$ cat config.mk
export PLATFORM = ihp-sg13g2
export DESIGN_NAME = alu_pipe
export DESIGN_NICKNAME = d
export VERILOG_FILES = /design/src/rtl/alu_pkg.sv /design/src/rtl/alu_pipe_slice.sv /design/src/rtl/alu_pipe.sv
export SDC_FILE = /design/constraint.sdc
export NUM_CORES = 1
export LEC_CHECK = 0
export ABC_AREA = 1
export BUFFER_PORTS_ARGS = -buffer_cell sg13g2_buf_2
export CAP_MARGIN = 20
export CORE_ASPECT_RATIO = 0.8
export CORE_MARGIN = 24
export CORE_UTILIZATION = 57
export CTS_BUF_LIST = sg13g2_buf_2
export CTS_CLUSTER_DIAMETER = 50
export DETAILED_ROUTE_END_ITERATION = 6
export PLACE_DENSITY = 0.89
export SLEW_MARGIN = 10
export SYNTH_ARGS = -nofsm -noshare
export SYNTH_HDL_FRONTEND = slang
export SYNTH_HIERARCHICAL = 1
export SYNTH_SLANG_ARGS = --single-unit
$ cat constraint.sdc
create_clock -name clock -period 3 [get_ports clock]
set_clock_uncertainty 0.05 [all_clocks]
set_input_delay 0.45 -clock clock [delete_from_list [all_inputs] [get_ports clock]]
set_output_delay 0.45 -clock clock [all_outputs]
set_load 0.1 [all_outputs]
$ cat src/rtl/alu_pkg.sv
// Shared definitions for the pipelined RV32I register-register ALU:
// funct3 encodings, the decoded operation enum and the decode function.
package alu_pkg;

    localparam logic [2:0] FUNCT3_ADD  = 3'd0;
    localparam logic [2:0] FUNCT3_SLL  = 3'd1;
    localparam logic [2:0] FUNCT3_SLT  = 3'd2;
    localparam logic [2:0] FUNCT3_SLTU = 3'd3;
    localparam logic [2:0] FUNCT3_XOR  = 3'd4;
    localparam logic [2:0] FUNCT3_SRL  = 3'd5;
    localparam logic [2:0] FUNCT3_OR   = 3'd6;
    localparam logic [2:0] FUNCT3_AND  = 3'd7;

    typedef enum logic [3:0] {
        ALU_ADD,
        ALU_SUB,
        ALU_SLL,
        ALU_SLT,
        ALU_SLTU,
        ALU_XOR,
        ALU_SRL,
        ALU_SRA,
        ALU_OR,
        ALU_AND
    } alu_op_e;

    // alt (funct7[5]) only matters for the ADD/SUB and SRL/SRA pairs.
    function automatic alu_op_e alu_decode(input logic [2:0] funct3, input logic alt);
        alu_op_e op;
        case (funct3)
            FUNCT3_ADD:  op = alt ? ALU_SUB : ALU_ADD;
            FUNCT3_SLL:  op = ALU_SLL;
            FUNCT3_SLT:  op = ALU_SLT;
            FUNCT3_SLTU: op = ALU_SLTU;
            FUNCT3_XOR:  op = ALU_XOR;
            FUNCT3_SRL:  op = alt ? ALU_SRA : ALU_SRL;
            FUNCT3_OR:   op = ALU_OR;
            FUNCT3_AND:  op = ALU_AND;
            default:     op = ALU_ADD;
        endcase
        return op;
    endfunction

endpackage

$ cat src/rtl/alu_pipe_slice.sv
// Valid/ready register slice carrying a P-bit payload; payload holds its
// value while empty or stalled, valid clears on a synchronous flush.
module alu_pipe_slice #(
    parameter int P = 8
) (
    input  logic         clock,
    input  logic         reset_n,
    input  logic         flush,
    input  logic         in_valid,
    input  logic [P-1:0] in_data,
    output logic         out_valid,
    input  logic         out_ready,
    output logic [P-1:0] out_data
);

    logic advance;

    assign advance = !out_valid | out_ready;

    // NOTE: the payload is reset too, because the block must present result=0 out of reset.
    always_ff @(posedge clock or negedge reset_n) begin
        if (!reset_n) begin
            out_valid <= 1'b0;
            out_data  <= '0;
        end else begin
            if (flush) begin
                out_valid <= 1'b0;
            end else if (advance) begin
                out_valid <= in_valid;
            end
            if (advance && in_valid && !flush) begin
                out_data <= in_data;
            end
        end
    end

endmodule

$ cat src/rtl/alu_pipe.sv
// Pipelined RV32I register-register ALU with valid/ready, tags and flush.
// Define ALU_PIPE_FLAGS_EN to add the {zero, negative, carry, overflow} flags port.
module alu_pipe
    import alu_pkg::*;
#(
    parameter int WIDTH  = 32,
    parameter int STAGES = 2,
    parameter int TAG_W  = 5
) (
    input  logic             clock,
    input  logic             reset_n,
    input  logic             flush,
    input  logic             in_valid,
    output logic             in_ready,
    input  logic [2:0]       funct3,
    input  logic             alt,
    input  logic [WIDTH-1:0] operand_a,
    input  logic [WIDTH-1:0] operand_b,
    input  logic [TAG_W-1:0] in_tag,
    output logic             out_valid,
    input  logic             out_ready,
    output logic [WIDTH-1:0] result,
    output logic [TAG_W-1:0] out_tag
`ifdef ALU_PIPE_FLAGS_EN
    ,
    output logic [3:0]       flags
`endif
);

    localparam int SH_W = $clog2(WIDTH);
`ifdef ALU_PIPE_FLAGS_EN
    localparam int P = 4 + WIDTH + TAG_W;
`else
    localparam int P = WIDTH + TAG_W;
`endif

    alu_op_e          op;
    logic             is_sub;
    logic [SH_W-1:0]  shamt;
    logic [WIDTH-1:0] b_eff;
    logic [WIDTH-1:0] sum;
    logic [WIDTH-1:0] result_c;
    logic [P-1:0]     payload_c;
`ifdef ALU_PIPE_FLAGS_EN
    logic             carry_c;
    logic [3:0]       flags_c;
`endif

    // SUB is folded into the adder as a + ~b + 1 so carry means "no borrow".
    // NOTE: every combinational output gets a default first so no latch is inferred.
    always_comb begin
        op       = alu_decode(funct3, alt);
        is_sub   = (op == ALU_SUB);
        shamt    = operand_b[SH_W-1:0];
        b_eff    = is_sub ? ~operand_b : operand_b;
`ifdef ALU_PIPE_FLAGS_EN
        {carry_c, sum} = {1'b0, operand_a} + {1'b0, b_eff} + {{WIDTH{1'b0}}, is_sub};
`else
        sum = operand_a + b_eff + {{(WIDTH-1){1'b0}}, is_sub};
`endif
        result_c = '0;
        case (op)
            ALU_ADD, ALU_SUB: result_c = sum;
            ALU_SLL:          result_c = operand_a << shamt;
            ALU_SLT:          result_c = {{(WIDTH-1){1'b0}}, $signed(operand_a) < $signed(operand_b)};
            ALU_SLTU:         result_c = {{(WIDTH-1){1'b0}}, operand_a < operand_b};
            ALU_XOR:          result_c = operand_a ^ operand_b;
            ALU_SRL:          result_c = operand_a >> shamt;
            ALU_SRA:          result_c = $signed(operand_a) >>> shamt;
            ALU_OR:           result_c = operand_a | operand_b;
            ALU_AND:          result_c = operand_a & operand_b;
            default:          result_c = '0;
        endcase
`ifdef ALU_PIPE_FLAGS_EN
        flags_c    = 4'b0000;
        flags_c[3] = (result_c == '0);
        flags_c[2] = result_c[WIDTH-1];
        if (op == ALU_ADD || op == ALU_SUB) begin
            flags_c[1] = carry_c;
            flags_c[0] = (operand_a[WIDTH-1] == b_eff[WIDTH-1]) &&
                         (sum[WIDTH-1] != operand_a[WIDTH-1]);
        end
        payload_c = {flags_c, result_c, in_tag};
`else
        payload_c = {result_c, in_tag};
`endif
    end

    logic [STAGES-1:0] stg_valid;
    logic [P-1:0]      stg_data [STAGES];
    logic [STAGES-1:0] down_ready;
    logic              in_advance;

    // down_ready[k] is "stage k+1 can take a new op": out_ready or any hole downstream.
    always_comb begin
        logic acc;
        acc = out_ready;
        for (int k = STAGES - 1; k >= 0; k--) begin
            down_ready[k] = acc;
            acc = acc | !stg_valid[k];
        end
        in_advance = acc;
    end

    assign in_ready = !flush & in_advance;

    logic         v0;
    logic [P-1:0] d0;

    // NOTE: sequential state uses non-blocking assignments only.
    always_ff @(posedge clock or negedge reset_n) begin
        if (!reset_n) begin
            v0 <= 1'b0;
            d0 <= '0;
        end else begin
            if (flush) begin
                v0 <= 1'b0;
            end else if (in_advance) begin
                v0 <= in_valid;
            end
            if (in_valid && in_ready) begin
                d0 <= payload_c;
            end
        end
    end

    assign stg_valid[0] = v0;
    assign stg_data[0]  = d0;

    for (genvar k = 1; k < STAGES; k++) begin : g_slice
        alu_pipe_slice #(.P(P)) u_slice (
            .clock     (clock),
            .reset_n   (reset_n),
            .flush     (flush),
            .in_valid  (stg_valid[k-1]),
            .in_data   (stg_data[k-1]),
            .out_valid (stg_valid[k]),
            .out_ready (down_ready[k]),
            .out_data  (stg_data[k])
        );
    end

    assign out_valid = stg_valid[STAGES-1];
`ifdef ALU_PIPE_FLAGS_EN
    assign {flags, result, out_tag} = stg_data[STAGES-1];
`else
    assign {result, out_tag} = stg_data[STAGES-1];
`endif

endmodule

-- Word-level counts from Yosys, hierarchy flattened
Index checks and enable logic that the tools add are counted.
- register bits after elaboration: 76
- output and inout bits: 39
- input bits: 78
- logic and storage cells: 54
- shifts and indexed selects: 3
- eq/ne operators: 16
- add/subtract/negate cells: 2
- bitwise operators: 7
- order comparisons: 2
- multiplexer cells: 9
- reduce and logical (&&, ||, !) cells: 11
- operator list (kind ; number):
    $pmux 32 s9 ; 1
    $lt 32x32->1 ; 2
    $add 32x1->32 ; 1
    $add 32x32->32 ; 1
    $and 32x32->32 ; 1
    $mux 32 ; 1
    $not 32->32 ; 1
    $or 32x32->32 ; 1
    $pmux 4 s8 ; 1
    $shl 32x5->32 ; 1
    $shr 32x5->32 ; 1
    $sshr 32x5->32 ; 1
    $xor 32x32->32 ; 1
    $eq 4x3->1 const B ; 4
    $eq 3x3->1 const B ; 4
    $eq 4x2->1 const B ; 2
    $eq 4x4->1 const B ; 2
    $eq 3x2->1 const B ; 2
    $mux 1 ; 6
    $eq 4x1->1 const B ; 1
    $logic_not 4->1 ; 1
    $reduce_bool 2->1 ; 2
    $eq 3x1->1 const B ; 1
    $logic_and 1x1->1 ; 3
    other kinds (5) ; 8

-- Logic depth before layout (Yosys ltp)
Gate-level depths: netlist (run 1).
- word-level depth: 7
- gate-level depth with buffers: 39

-- Hierarchy
Netlist (run 1), hierarchy kept.
- modules (own cells, without submodules) (module ; area an instance (sq um) ; seq. area each (sq um) ; cells each ; times used):
    alu_pipe ; 14147.0 ; 1861.6 ; 1448 ; 1
    alu_pipe_slice ; 3336.7 ; 1861.6 ; 167 ; 1

-- Least setup slack after synthesis (run 1)
Ideal clock, no wire load.
- path kind: in2reg
- start point: input funct3[1]
- end point: register d0[35]
- buffers on the path: 1
- setup time: 0.123 ns
- arrival: 3.042 ns
- setup slack: -0.215 ns
- required time: 2.827 ns
- cell stages on the path: 36
- cells stage by stage: nor2_2 > nand3_1 > buf_4 > xnor2_1 > nand2b_2 > nand2_2 > nand3_1 > nand2_1 > nand2b_2 > nand2_2 > nand3_1 > nand2_2 > nand3_1 > nand2_2 > nand3_1 > nand2_2 > nand3_1 > nand2_2 > nand3_1 > nand2_2 > nand3_1 > nand2_2 > nand3_1 > nand2_2 > nand3_1 > nand2_2 > nand3_1 > nand2_2 > nand3_1 > nand2_2 > nand3_1 > nand2_2 > nand3_1 > nand3_1 > nand3_1 > a21oi_1
- word-level cells in the longest chain between the ends: 7
- ends and longest elaborated chain (element ; RTL line ; text):
    start, declared ; alu_pipe.sv:15 ; input logic [2:0] funct3,
    $eq 3x3->1, or another cell as far along ; alu_pkg.sv:30 ; case (funct3)
    $pmux 4 s8 * ; alu_pkg.sv:30 ;
    $eq 4x1->1 ; alu_pipe.sv:53, alu_pipe.sv:62 ;
    $mux 32 ; alu_pipe.sv:55 ; b_eff = is_sub ? ~operand_b : operand_b;
    $add 32x32->32 ; alu_pipe.sv:59 ; sum = operand_a + b_eff + {{(WIDTH-1){1'b0}}, is_sub};
    $add 32x1->32 ; alu_pipe.sv:59 ;
    $pmux 32 s9 * ; alu_pipe.sv:62 ; case (op)
    end signal, assigned ; alu_pipe.sv:122 ; d0 <= payload_c;
    end, declared ; alu_pipe.sv:108 ; logic [P-1:0] d0;
Mark *: on every way between the ends. The rest lies on a longest branch, timed or not.
A chain may end at the register's enable or synchronous reset.

-- Worst setup path after layout (run 1)
- start point: input funct3[1]
- end point: register d0[36]
Same word-level chain as after synthesis.

==> results.sh, run 1 <==
export IMPL_firstDrtPassIters=6
export IMPL_violations="fanout limit, setup timing"
export IMPL_numPortBuffers=116
export IMPL_vias=14300
export IMPL_track_usage_pct=16.4
export IMPL_ys_ff_latch=76
export IMPL_cp_arrival_ps=3920
export IMPL_drc=0
export IMPL_ys_types=34
export IMPL_grt_setup_unrepaired="yes"
export IMPL_hold_buffers=0
export IMPL_nWellTaps=0
export IMPL_syn_area_per_cell_um2=10.8
export IMPL_grt_pass1_vias=13700
export IMPL_synth_comb_area_leader="simple AND/OR/NAND/NOR gates"
export IMPL_ir_drop_v=0.00623
export IMPL_nets=2089
export IMPL_endpoint_kind="flop"
export IMPL_cts_sinks=76
export IMPL_slew_headroom_pct=81.5
export IMPL_synthXorXnorAreaFrac_pct=3.57
export IMPL_start_util_pct=59.2
export IMPL_dp_slack_ps=-750
export IMPL_synthSimpleGateAreaFrac_pct=36.8
export IMPL_synth_area_um2=17500
export IMPL_drv_fanout=1
export IMPL_synth_compound_area_share_pct=23.3
export IMPL_path_clk_slew_ps=70
export IMPL_post_dp_cell_area_um2=19400
export IMPL_coreArea_um2=29500
export IMPL_globalRouteOverflowTotal=0
export IMPL_syn_to_final_growth_pct=17.9
export IMPL_post_route_period_util_pct=125
export IMPL_p_per_area_nw_per_um2=179
export IMPL_seq_area_frac_synth_pct=21.3
export IMPL_dieHeight_um=205
export IMPL_setup_viol=14
export IMPL_cp_max_fo=3
export IMPL_postLayoutCellArea_um2=20600
export IMPL_fmax_mhz=267
export IMPL_gp_congestion=0.668
export IMPL_die_x_um=244
export IMPL_cp_slowest_cell="nand3_1"
export IMPL_cpMostUsedCell="nand2_2"
export IMPL_postSynthCellCount=1615
export IMPL_finalPower_w=0.00369
export IMPL_synth_warnings=4
export IMPL_hold_path_class="input port to flop"
export IMPL_drive_gt1_share_pct=14.2
export IMPL_antenna_left=0
export IMPL_period_minus_slack_ps=3740
export IMPL_path_class="input port to flop"
export IMPL_rows=40
export IMPL_max_cap_violations=0
export IMPL_viasPerCell=7.10
export IMPL_power_leakage_nw=678
export IMPL_cts_tree="built"
export IMPL_drt_total_wl_um=61700
export IMPL_whs_ps=192
export IMPL_tightest_slew_ps=465
export IMPL_synth_nets=1693
export IMPL_hold_viol_final=0
export IMPL_slew_viol_final=0
export IMPL_synth_top_area_share_pct=21.3
export IMPL_grt_max_degree=17
export IMPL_insertion_delay_ps=380
export IMPL_fin_util_pct=69.8
export IMPL_drt_initial_drc_count=1788
export IMPL_worstSetupStartpointType="input port"
export IMPL_io_pins=117
export IMPL_status="finished with violations"
export IMPL_wire_per_inst_um=30.6
export IMPL_grt_pass1_wl_um=94000
export IMPL_cts_made_buffers=17
export IMPL_cts_path_max_buffers=2
export IMPL_dieArea_um2=49900
export IMPL_synth_area_leader_cell="dfrbpq_1"
export IMPL_worst_path_largest_cell_delay_ps=150
export IMPL_required_ps=3180
export IMPL_worst_slack_ps=-742
export IMPL_synth_mux_area_share_pct=3.22
export IMPL_fillCellCount=1486
export IMPL_post_dp_hpwl_um=44200
export IMPL_synthTopCellsByArea="dfrbpq_1 (21%), a21oi_1 (9.6%), nand2_1 (9.5%)"
export IMPL_n_antenna_cell=0
export IMPL_htreeDepth=4
export IMPL_clockRootBuffer="buf_2"
export IMPL_antenna_found_initial=0
## cell usage after synthesis
master	number
nand2_1	230
a21oi_1	185
inv_1	182
nor2_1	179
o21ai_1	138
nand3_1	109
buf_1	86
nand2_2	81
dfrbpq_1	76
a22oi_1	46
xnor2_1	32
mux2_1	31
nor2b_1	31
nor3_1	29
nand2b_1	28
a221oi_1	23
a21o_1	22
nand3b_1	21
nor4_1	16
nand4_1	13
xor2_1	11
and2_1	7
buf_8	7
buf_2	6
and3_1	5
buf_4	4
buf_16	3
inv_2	3
a21oi_2	2
inv_4	2
nand2b_2	2
nor2_2	2
or2_1	2
or4_1	1
## area by class of cell
class	count	area [um2]	share of cell area (%)
Timing Repair Buffer	483	3860	18.7
Clock inverter	4	21.8	0.106
Inverter	187	1030	5.02
Sequential cell	76	3720	18.1
Multi-Input combinational cell	1246	11800	57.4
Clock buffer	17	154	0.748
## logic make-up after synthesis
logic type	after synthesis
compound gates	416
xor+xnor	43
buf+inv	293
flops	76
mux	31
simple gates	756
## worst paths after layout
path                                                 startpoint                               to  slack, ps  cells after the start
min in group asynchronous                               reset_n  g_slice[1].u_slice/out_data[18]        290                      1
max in group asynchronous                               reset_n                           d0[11]       1800                      4
worst min-delay path                                      flush                               v0        190                      2
worst min register to register  g_slice[1].u_slice/out_data[26]  g_slice[1].u_slice/out_data[26]        250                      2
worst max-delay path                                  funct3[1]                           d0[36]       -740                     40
worst max register to register                               v0                           d0[12]       1260                      7
## layer usage
metal,wire length [um],track usage (%),part of all wire [%]
Metal5,1770,0.566,2.9
Metal4,12000,7.51,19
Metal3,24700,23.7,40
Metal2,23200,35.7,38
## worst max-delay path: cells and delay by family
kind / cells / cell delay [ps]
buffers and inverters: 5 / 490
xor gates and xnor gates: 1 / 140
and+or+nand+nor: 33 / 2740
AOI/OAI and AO/OA: 1 / 90
## through the flow
stage	cells	TNS [ps]
4_1_cts	2088	-3700
3_5_place_dp	1880	-5650
5_1_grt	2013	-9190
2_1_floorplan	1615	-561
3_3_place_gp	1880	-2660
6_report	2013	-6760
## state kept, by name, summed over array words and instances (netlist names)
| signal | count |
|---|---|
| g_slice.u_slice/out_valid | 1 |
| d0 | 37 |
| v0 | 1 |
| g_slice.u_slice/out_data | 37 |
## where the power goes
group / switching (W) / internal, W / total [W]
Combinational: 0.00113 / 0.000507 / 0.00164
Clock: 0.000258 / 0.000115 / 0.000373
Sequential: 0.0000874 / 0.00159 / 0.00168
Total: 0.00148 / 0.00221 / 0.00369
## what timing repair did
action	4_1_cts	5_1_grt
setup buffers	212	47
pin swaps	7	19
endpoints found under the hold margin	0	0
endpoints found under the setup margin	9	20
resized for setup	19	43
## cells in the final DEF, fill, tap and decap left out, drive strengths merged
cell,netlist,final
dfrbpq,76,76
nand2b,30,30
nor4,16,16
o21ai,138,138
a221oi,23,23
inv,187,191
nor2,181,181
nand4,13,13
a21o,22,22
nand3,109,109
nor2b,31,31
xnor2,32,32
nor3,29,29
and2,7,7
xor2,11,11
or4,1,1
nand2,311,311
or2,2,2
a22oi,46,46
buf,106,500
mux2,31,31
a21oi,187,187
and3,5,5
nand3b,21,21
Power figures use the tool's default switching activity.
==> inputs of run 2 (changes only) <==
Settings changed: ABC_AREA 1 to unset, CELL_PAD_IN_SITES_DETAIL_PLACEMENT set to 1, CELL_PAD_IN_SITES_GLOBAL_PLACEMENT set to 2, CORE_UTILIZATION 57 to 35, PLACE_DENSITY 0.89 to 0.88.
==> run 2 against run 1 <==
Net effect: the run now ends clean; clock power increased by 12%; core utilization fell by 31 points; die area rose by 75%; critical path depth shrank 20; largest cell class unchanged; largest power group is now combinational cells.
==> results.sh, run 2 <==
export IMPL_io_pins=117
export IMPL_hold_buffers=0
export IMPL_reg2reg_slack_ps=1360
export IMPL_antenna_left=0
export IMPL_endpoint_kind="flop"
export IMPL_antenna_found_initial=0
export IMPL_yosys_top_cells_count="a21oi_1 (181), nor2_1 (176), buf_1 (169)"
export IMPL_drt_total_wl_um=67900
export IMPL_cp_arrival_ps=3080
export IMPL_worstSetupStartpointType="input port"
export IMPL_viasPerCell=6.85
export IMPL_start_util_pct=35.9
export IMPL_power_frac_comb_pct=48.7
export IMPL_cts_tree="built"
export IMPL_critical_path_startpoint="funct3[1]"
export IMPL_path_clk_slew_ps=60
export IMPL_cts_made_buffers=25
export IMPL_wire_per_inst_um=34.1
export IMPL_p_seq_share_pct=41.4
export IMPL_clockRootBuffer="buf_2"
export IMPL_drt_initial_drc_count=969
export IMPL_gp_congestion=0.554
export IMPL_synth_top_flop_cell="dfrbpq_1"
export IMPL_post_dp_cell_area_um2=22600
export IMPL_period_minus_slack_ps=2890
export IMPL_firstDrtPassIters=4
export IMPL_cts_path_max_buffers=3
export IMPL_fmax_mhz=346
export IMPL_tightest_slew_ps=614
export IMPL_whs_ps=212
export IMPL_synth_warnings=4
export IMPL_grt_max_degree=9
export IMPL_syn_to_final_growth_pct=7.26
export IMPL_min_delay_start="flush"
export IMPL_cp_slowest_cell="or3_2"
export IMPL_synth_nets=1855
export IMPL_largestRegisters="d0: 37 flops, g_slice.u_slice/out_data: 37 flops"
export IMPL_worst_slack_ps=108
export IMPL_slew_viol_final=0
export IMPL_cts_sinks=76
export IMPL_grt_pass1_vias=14100
export IMPL_die_x_um=324
export IMPL_power_switching_share_pct=41.0
export IMPL_ir_drop_v=0.00365
export IMPL_nWellTaps=0
export IMPL_p_sw_w=0.00172
export IMPL_post_dp_hpwl_um=58200
export IMPL_p_per_area_nw_per_um2=184
export IMPL_hold_path_class="input port to flop"
export IMPL_slew_headroom_pct=75.5
export IMPL_drc=0
export IMPL_final_cell_mix="buf_1 (258), a21oi_1 (181), nor2_1 (176)"
export IMPL_dieHeight_um=269
export IMPL_final_common_cell="buf_1"
export IMPL_vias=13600
export IMPL_path_cells="buf_2, or3_2, buf_8, buf_4, buf_1, nor4_1, a221oi_1, a21oi_1, nor4_2, o21ai_1, o21ai_1, buf_8, o21ai_1, a22oi_1, or4_1, a221oi_1, buf_2, o21ai_1, or4_1, and3_1"
export IMPL_cp_max_fo=7
export IMPL_globalRouteOverflowTotal=0
export IMPL_path_class="input port to flop"
export IMPL_fin_cells=1992
export IMPL_yosysMostFrequentCell="a21oi_1"
export IMPL_seq_area_frac_synth_pct=17.4
export IMPL_htreeDepth=4
export IMPL_setup_viol=0
export IMPL_rows=57
export IMPL_dp_cells=1960
export IMPL_synth_top_area_share_pct=17.4
export IMPL_pwr_share_clk_pct=9.9
export IMPL_postLayoutCellArea_um2=22900
export IMPL_insertion_delay_ps=340
export IMPL_ys_types=40
export IMPL_dp_slack_ps=-321
export IMPL_intPower_w=0.00248
export IMPL_postSynthCellCount=1777
export IMPL_numPortBuffers=116
export IMPL_track_usage_pct=9.81
export IMPL_nets=2068
export IMPL_drive_gt1_share_pct=9.79
export IMPL_cpMostUsedCell="o21ai_1"
export IMPL_drv_fanout=0
export IMPL_worst_path_largest_cell_delay_ps=250
export IMPL_synth_area_um2=21400
export IMPL_required_ps=3180
export IMPL_tns_ps=0
export IMPL_grt_pass1_wl_um=102000
export IMPL_dieArea_um2=87200
export IMPL_max_cap_violations=0
export IMPL_status="finished, final reports clean"
export IMPL_coreArea_um2=59500
export IMPL_n_antenna_cell=0
export IMPL_ys_ff_latch=76
export IMPL_r2r_start="g_slice[1].u_slice/out_valid"
export IMPL_post_route_period_util_pct=96.4
export IMPL_syn_area_per_cell_um2=12.0
export IMPL_hold_viol_final=0
export IMPL_synth_area_leader_cell="dfrbpq_1"
export IMPL_synthTopCellsByArea="dfrbpq_1 (17%), mux2_1 (13%), a21oi_1 (7.7%)"
export IMPL_power_leakage_nw=2170
run 2: cell types whose count changed after synthesis, sizes merged, moves of 15 or more:
cell and delta:
nand3 -61, and2 +36, nand2 -158, mux2 +126, xnor2 +59, inv -100
a221oi +49, o21ai +28, buf +111, nor3 +40, nand3b -15
run 2: power groups by stage:
stage	Combinational, W	Clock (W)	Sequential (W)
finish	0.00205	0.000417	0.00174
global placement	0.00198	0	0.00175
floorplan	0.000958	0	0.00228
CTS	0.00203	0.000426	0.00174
global route	0.00218	0.000471	0.00176
detailed placement	0.00202	0	0.00176
run 2: cells by family (layout without fill, tap and decap cells):
logic type             Yosys count  in the layout  synth area share, %
AO/OA/AOI/OAI                  488            488                 23.4
XOR/XNOR                       113            113                 7.68
buffers and inverters          304            519                 11.8
flip-flops                      76             76                 17.4
multiplexers                   160            160                 13.9
AND/OR/NAND/NOR                636            636                 25.7
run 2: cell type report:
cell class	instances	area (um2)
fillers	4631	36600
repair buffers	403	3350
flip-flops and latches	76	3720
multi-input cells	1397	15100
clock buffers	25	227
inverters	87	474
clock inverters	4	21.8
run 2: worst paths after layout:
| path | endpoint | cells past startpoint |
|---|---|---|
| max in group asynchronous | g_slice[1].u_slice/out_data[4] | 4 |
| min reg2reg | d0[18] | 2 |
| min in group asynchronous | g_slice[1].u_slice/out_data[32] | 1 |
| max | d0[36] | 20 |
| min | v0 | 2 |
| max reg2reg | d0[35] | 9 |
run 2: critical path: cells and delay by family:
family,cells,cell delay [ps]
compound gates,8,1080
buf+inv,6,620
simple gates,6,920
run 2: timing repair:
| action | CTS | global route |
|---|---|---|
| setup buffers | 0 | 3 |
| resized for setup | 0 | 1 |
| endpoints found under the setup margin | 0 | 6 |
run 2: metal layers:
metal,global-route usage (%),routed length [um]
Metal5,0.0774,214
Metal4,0.116,2340
Metal3,16.6,31800
Metal2,23.0,33600
run 2: metrics by stage:
stage               total power [W]  utilization [%]
finish                      0.00420             38.5
global route                0.00441             38.5
CTS                         0.00420             38.5
detailed placement          0.00379             38.0
global placement            0.00373             38.0
floorplan                   0.00323                -
==> inputs of run 3 (changes only) <==
Settings changed: REMOVE_ABC_BUFFERS set to 1, SETUP_SLACK_MARGIN set to 0.2.
==> run 3 against run 2 <==
Net effect: the flow now finishes with violations (fanout limit); critical path depth shrank 2; fmax rose by 0.74%; flip-flop and latch count unchanged; count of clock-buffer cells in the layout decreased by 8; worst setup slack better by 21 ps; cell count grew 1.6%; total power fell by 0.87%; combinational power is 2% higher; routed wire length rose by 0.25%; global-route usage shrank 0.063 points; first-iteration DRC count decreased by 5.0%; non-clock buffer count increased by 40.
==> results.sh, run 3 (same netlist as run 2, synthesis figures left out) <==
export IMPL_status="finished with violations"
export IMPL_violations="fanout limit"
export IMPL_cts_tree="built"
export IMPL_viasPerCell=6.78
export IMPL_dieArea_um2=87200
export IMPL_fmax_mhz=348
export IMPL_rows=57
export IMPL_cts_sinks=76
export IMPL_critical_path_top_delay_family="simple AND/OR/NAND/NOR gates"
export IMPL_die_x_um=324
export IMPL_tightest_slew_ps=571
export IMPL_setup_viol=0
export IMPL_drc=0
export IMPL_period_minus_slack_ps=2870
export IMPL_slew_headroom_pct=77.2
export IMPL_coreArea_um2=59500
export IMPL_ir_drop_v=0.00617
export IMPL_vias=13700
export IMPL_firstDrtPassIters=5
export IMPL_grt_max_degree=17
export IMPL_n_antenna_cell=0
export IMPL_cp_max_fo=6
export IMPL_required_ps=3200
export IMPL_max_cap_violations=0
export IMPL_insertion_delay_ps=350
export IMPL_track_usage_pct=9.74
export IMPL_wire_per_inst_um=33.6
export IMPL_globalRouteOverflowTotal=0
export IMPL_worstSetupStartpointType="input port"
export IMPL_drv_fanout=1
export IMPL_numPortBuffers=116
export IMPL_drt_total_wl_um=68100
export IMPL_grt_pass1_wl_um=101000
export IMPL_final_common_cell="buf_1"
export IMPL_grt_setup_unrepaired="yes"
export IMPL_cts_made_buffers=17
export IMPL_endpoint_kind="flop"
export IMPL_dieHeight_um=269
export IMPL_hold_path_class="input port to flop"
export IMPL_worst_path_largest_cell_delay_ps=250
export IMPL_power_leakage_nw=2150
export IMPL_antenna_found_initial=0
export IMPL_path_clk_slew_ps=80
export IMPL_cp_arrival_ps=3070
export IMPL_nets=2100
export IMPL_path_cells="buf_16, or3_1, buf_1, buf_2, o21ai_1, nand3_1, a22oi_1, nor4_2, o21ai_1, nor4_1, o21ai_1, a21oi_1, or4_1, a221oi_1, buf_2, o21ai_1, or4_1, and3_1"
export IMPL_clockRootBuffer="buf_2"
export IMPL_nWellTaps=0
export IMPL_hold_viol_final=0
export IMPL_path_class="input port to flop"
export IMPL_cp_slowest_cell="o21ai_1"
export IMPL_finalPower_w=0.00417
export IMPL_slew_viol_final=0
export IMPL_start_util_pct=35.9
export IMPL_cts_path_max_buffers=2
export IMPL_htreeDepth=4
export IMPL_cpMostUsedCell="o21ai_1"
export IMPL_p_per_area_nw_per_um2=180
export IMPL_gp_congestion=0.559
export IMPL_post_route_period_util_pct=95.7
export IMPL_critPathBufInv=4
export IMPL_antenna_left=0
export IMPL_largestRegisters="d0: 37 flops, g_slice.u_slice/out_data: 37 flops"
export IMPL_fin_util_pct=39.0
export IMPL_syn_to_final_growth_pct=8.57
export IMPL_final_cell_mix="buf_1 (288), a21oi_1 (179), nor2_1 (176)"
export IMPL_drive_gt1_share_pct=9.93
export IMPL_post_dp_hpwl_um=58200
export IMPL_drt_initial_drc_count=921
export IMPL_io_pins=117
export IMPL_grt_pass1_vias=14000
[run 3: changes by cell type in the layout (fill, tap and decap cells not counted), sizes merged]
cell,previous run,this run
buf,428,460
[run 3: what timing repair did]
item | CTS | global route
setup buffers | 2 | 29
hold buffers | 0 | 0
pin swaps | 4 | 23
gates resized for setup | 1 | 13
endpoints found under the setup margin | 3 | 8
[run 3: per-stage QoR]
step / std cells / instance area [um2] / setup WS, ps / hold WS [ps] / setup TNS [ps]
after floorplan: 1560 / 19300 / -1020 / 213 / -11400
after global placement: 1972 / 22700 / -174 / 229 / -315
after detailed placement: 1972 / 22700 / -244 / 233 / -1140
after CTS: 1995 / 22900 / 195 / 190 / 0
after global routing: 2024 / 23200 / 37.9 / 163 / 0
final: 2024 / 23200 / 130 / 214 / 0
[run 3: per-layer routing]
metal	global-route usage, %	routed length (um)
Metal2	21.2	31100
Metal3	17.9	34500
Metal4	0.164	2320
Metal5	0	127
[run 3: power by group]
group	internal [W]	total, W	switching (W)
clock network	0.000114	0.000333	0.000217
registers	0.00166	0.00174	0.0000883
logic	0.000671	0.00209	0.00142
[run 3: worst paths after layout]
check | start | endpoint | slack (ps) | depth (start not counted)
min | flush | g_slice[1].u_slice/out_valid | 210 | 2
max reg2reg | g_slice[1].u_slice/out_valid | d0[10] | 1220 | 10
max | funct3[2] | d0[36] | 130 | 18
min reg2reg | d0[26] | d0[26] | 250 | 2
max in group asynchronous | reset_n | g_slice[1].u_slice/out_data[35] | 1810 | 4
min in group asynchronous | reset_n | g_slice[1].u_slice/out_data[14] | 280 | 1
[run 3: final cells by class]
| cell class | instances | area (um2) |
|---|---|---|
| fillers | 4635 | 36300 |
| multi-input cells | 1397 | 15100 |
| repair buffers | 443 | 3670 |
| clock buffers | 17 | 154 |
| flip-flops and latches | 76 | 3720 |
| clock inverters | 4 | 21.8 |
| inverters | 87 | 474 |
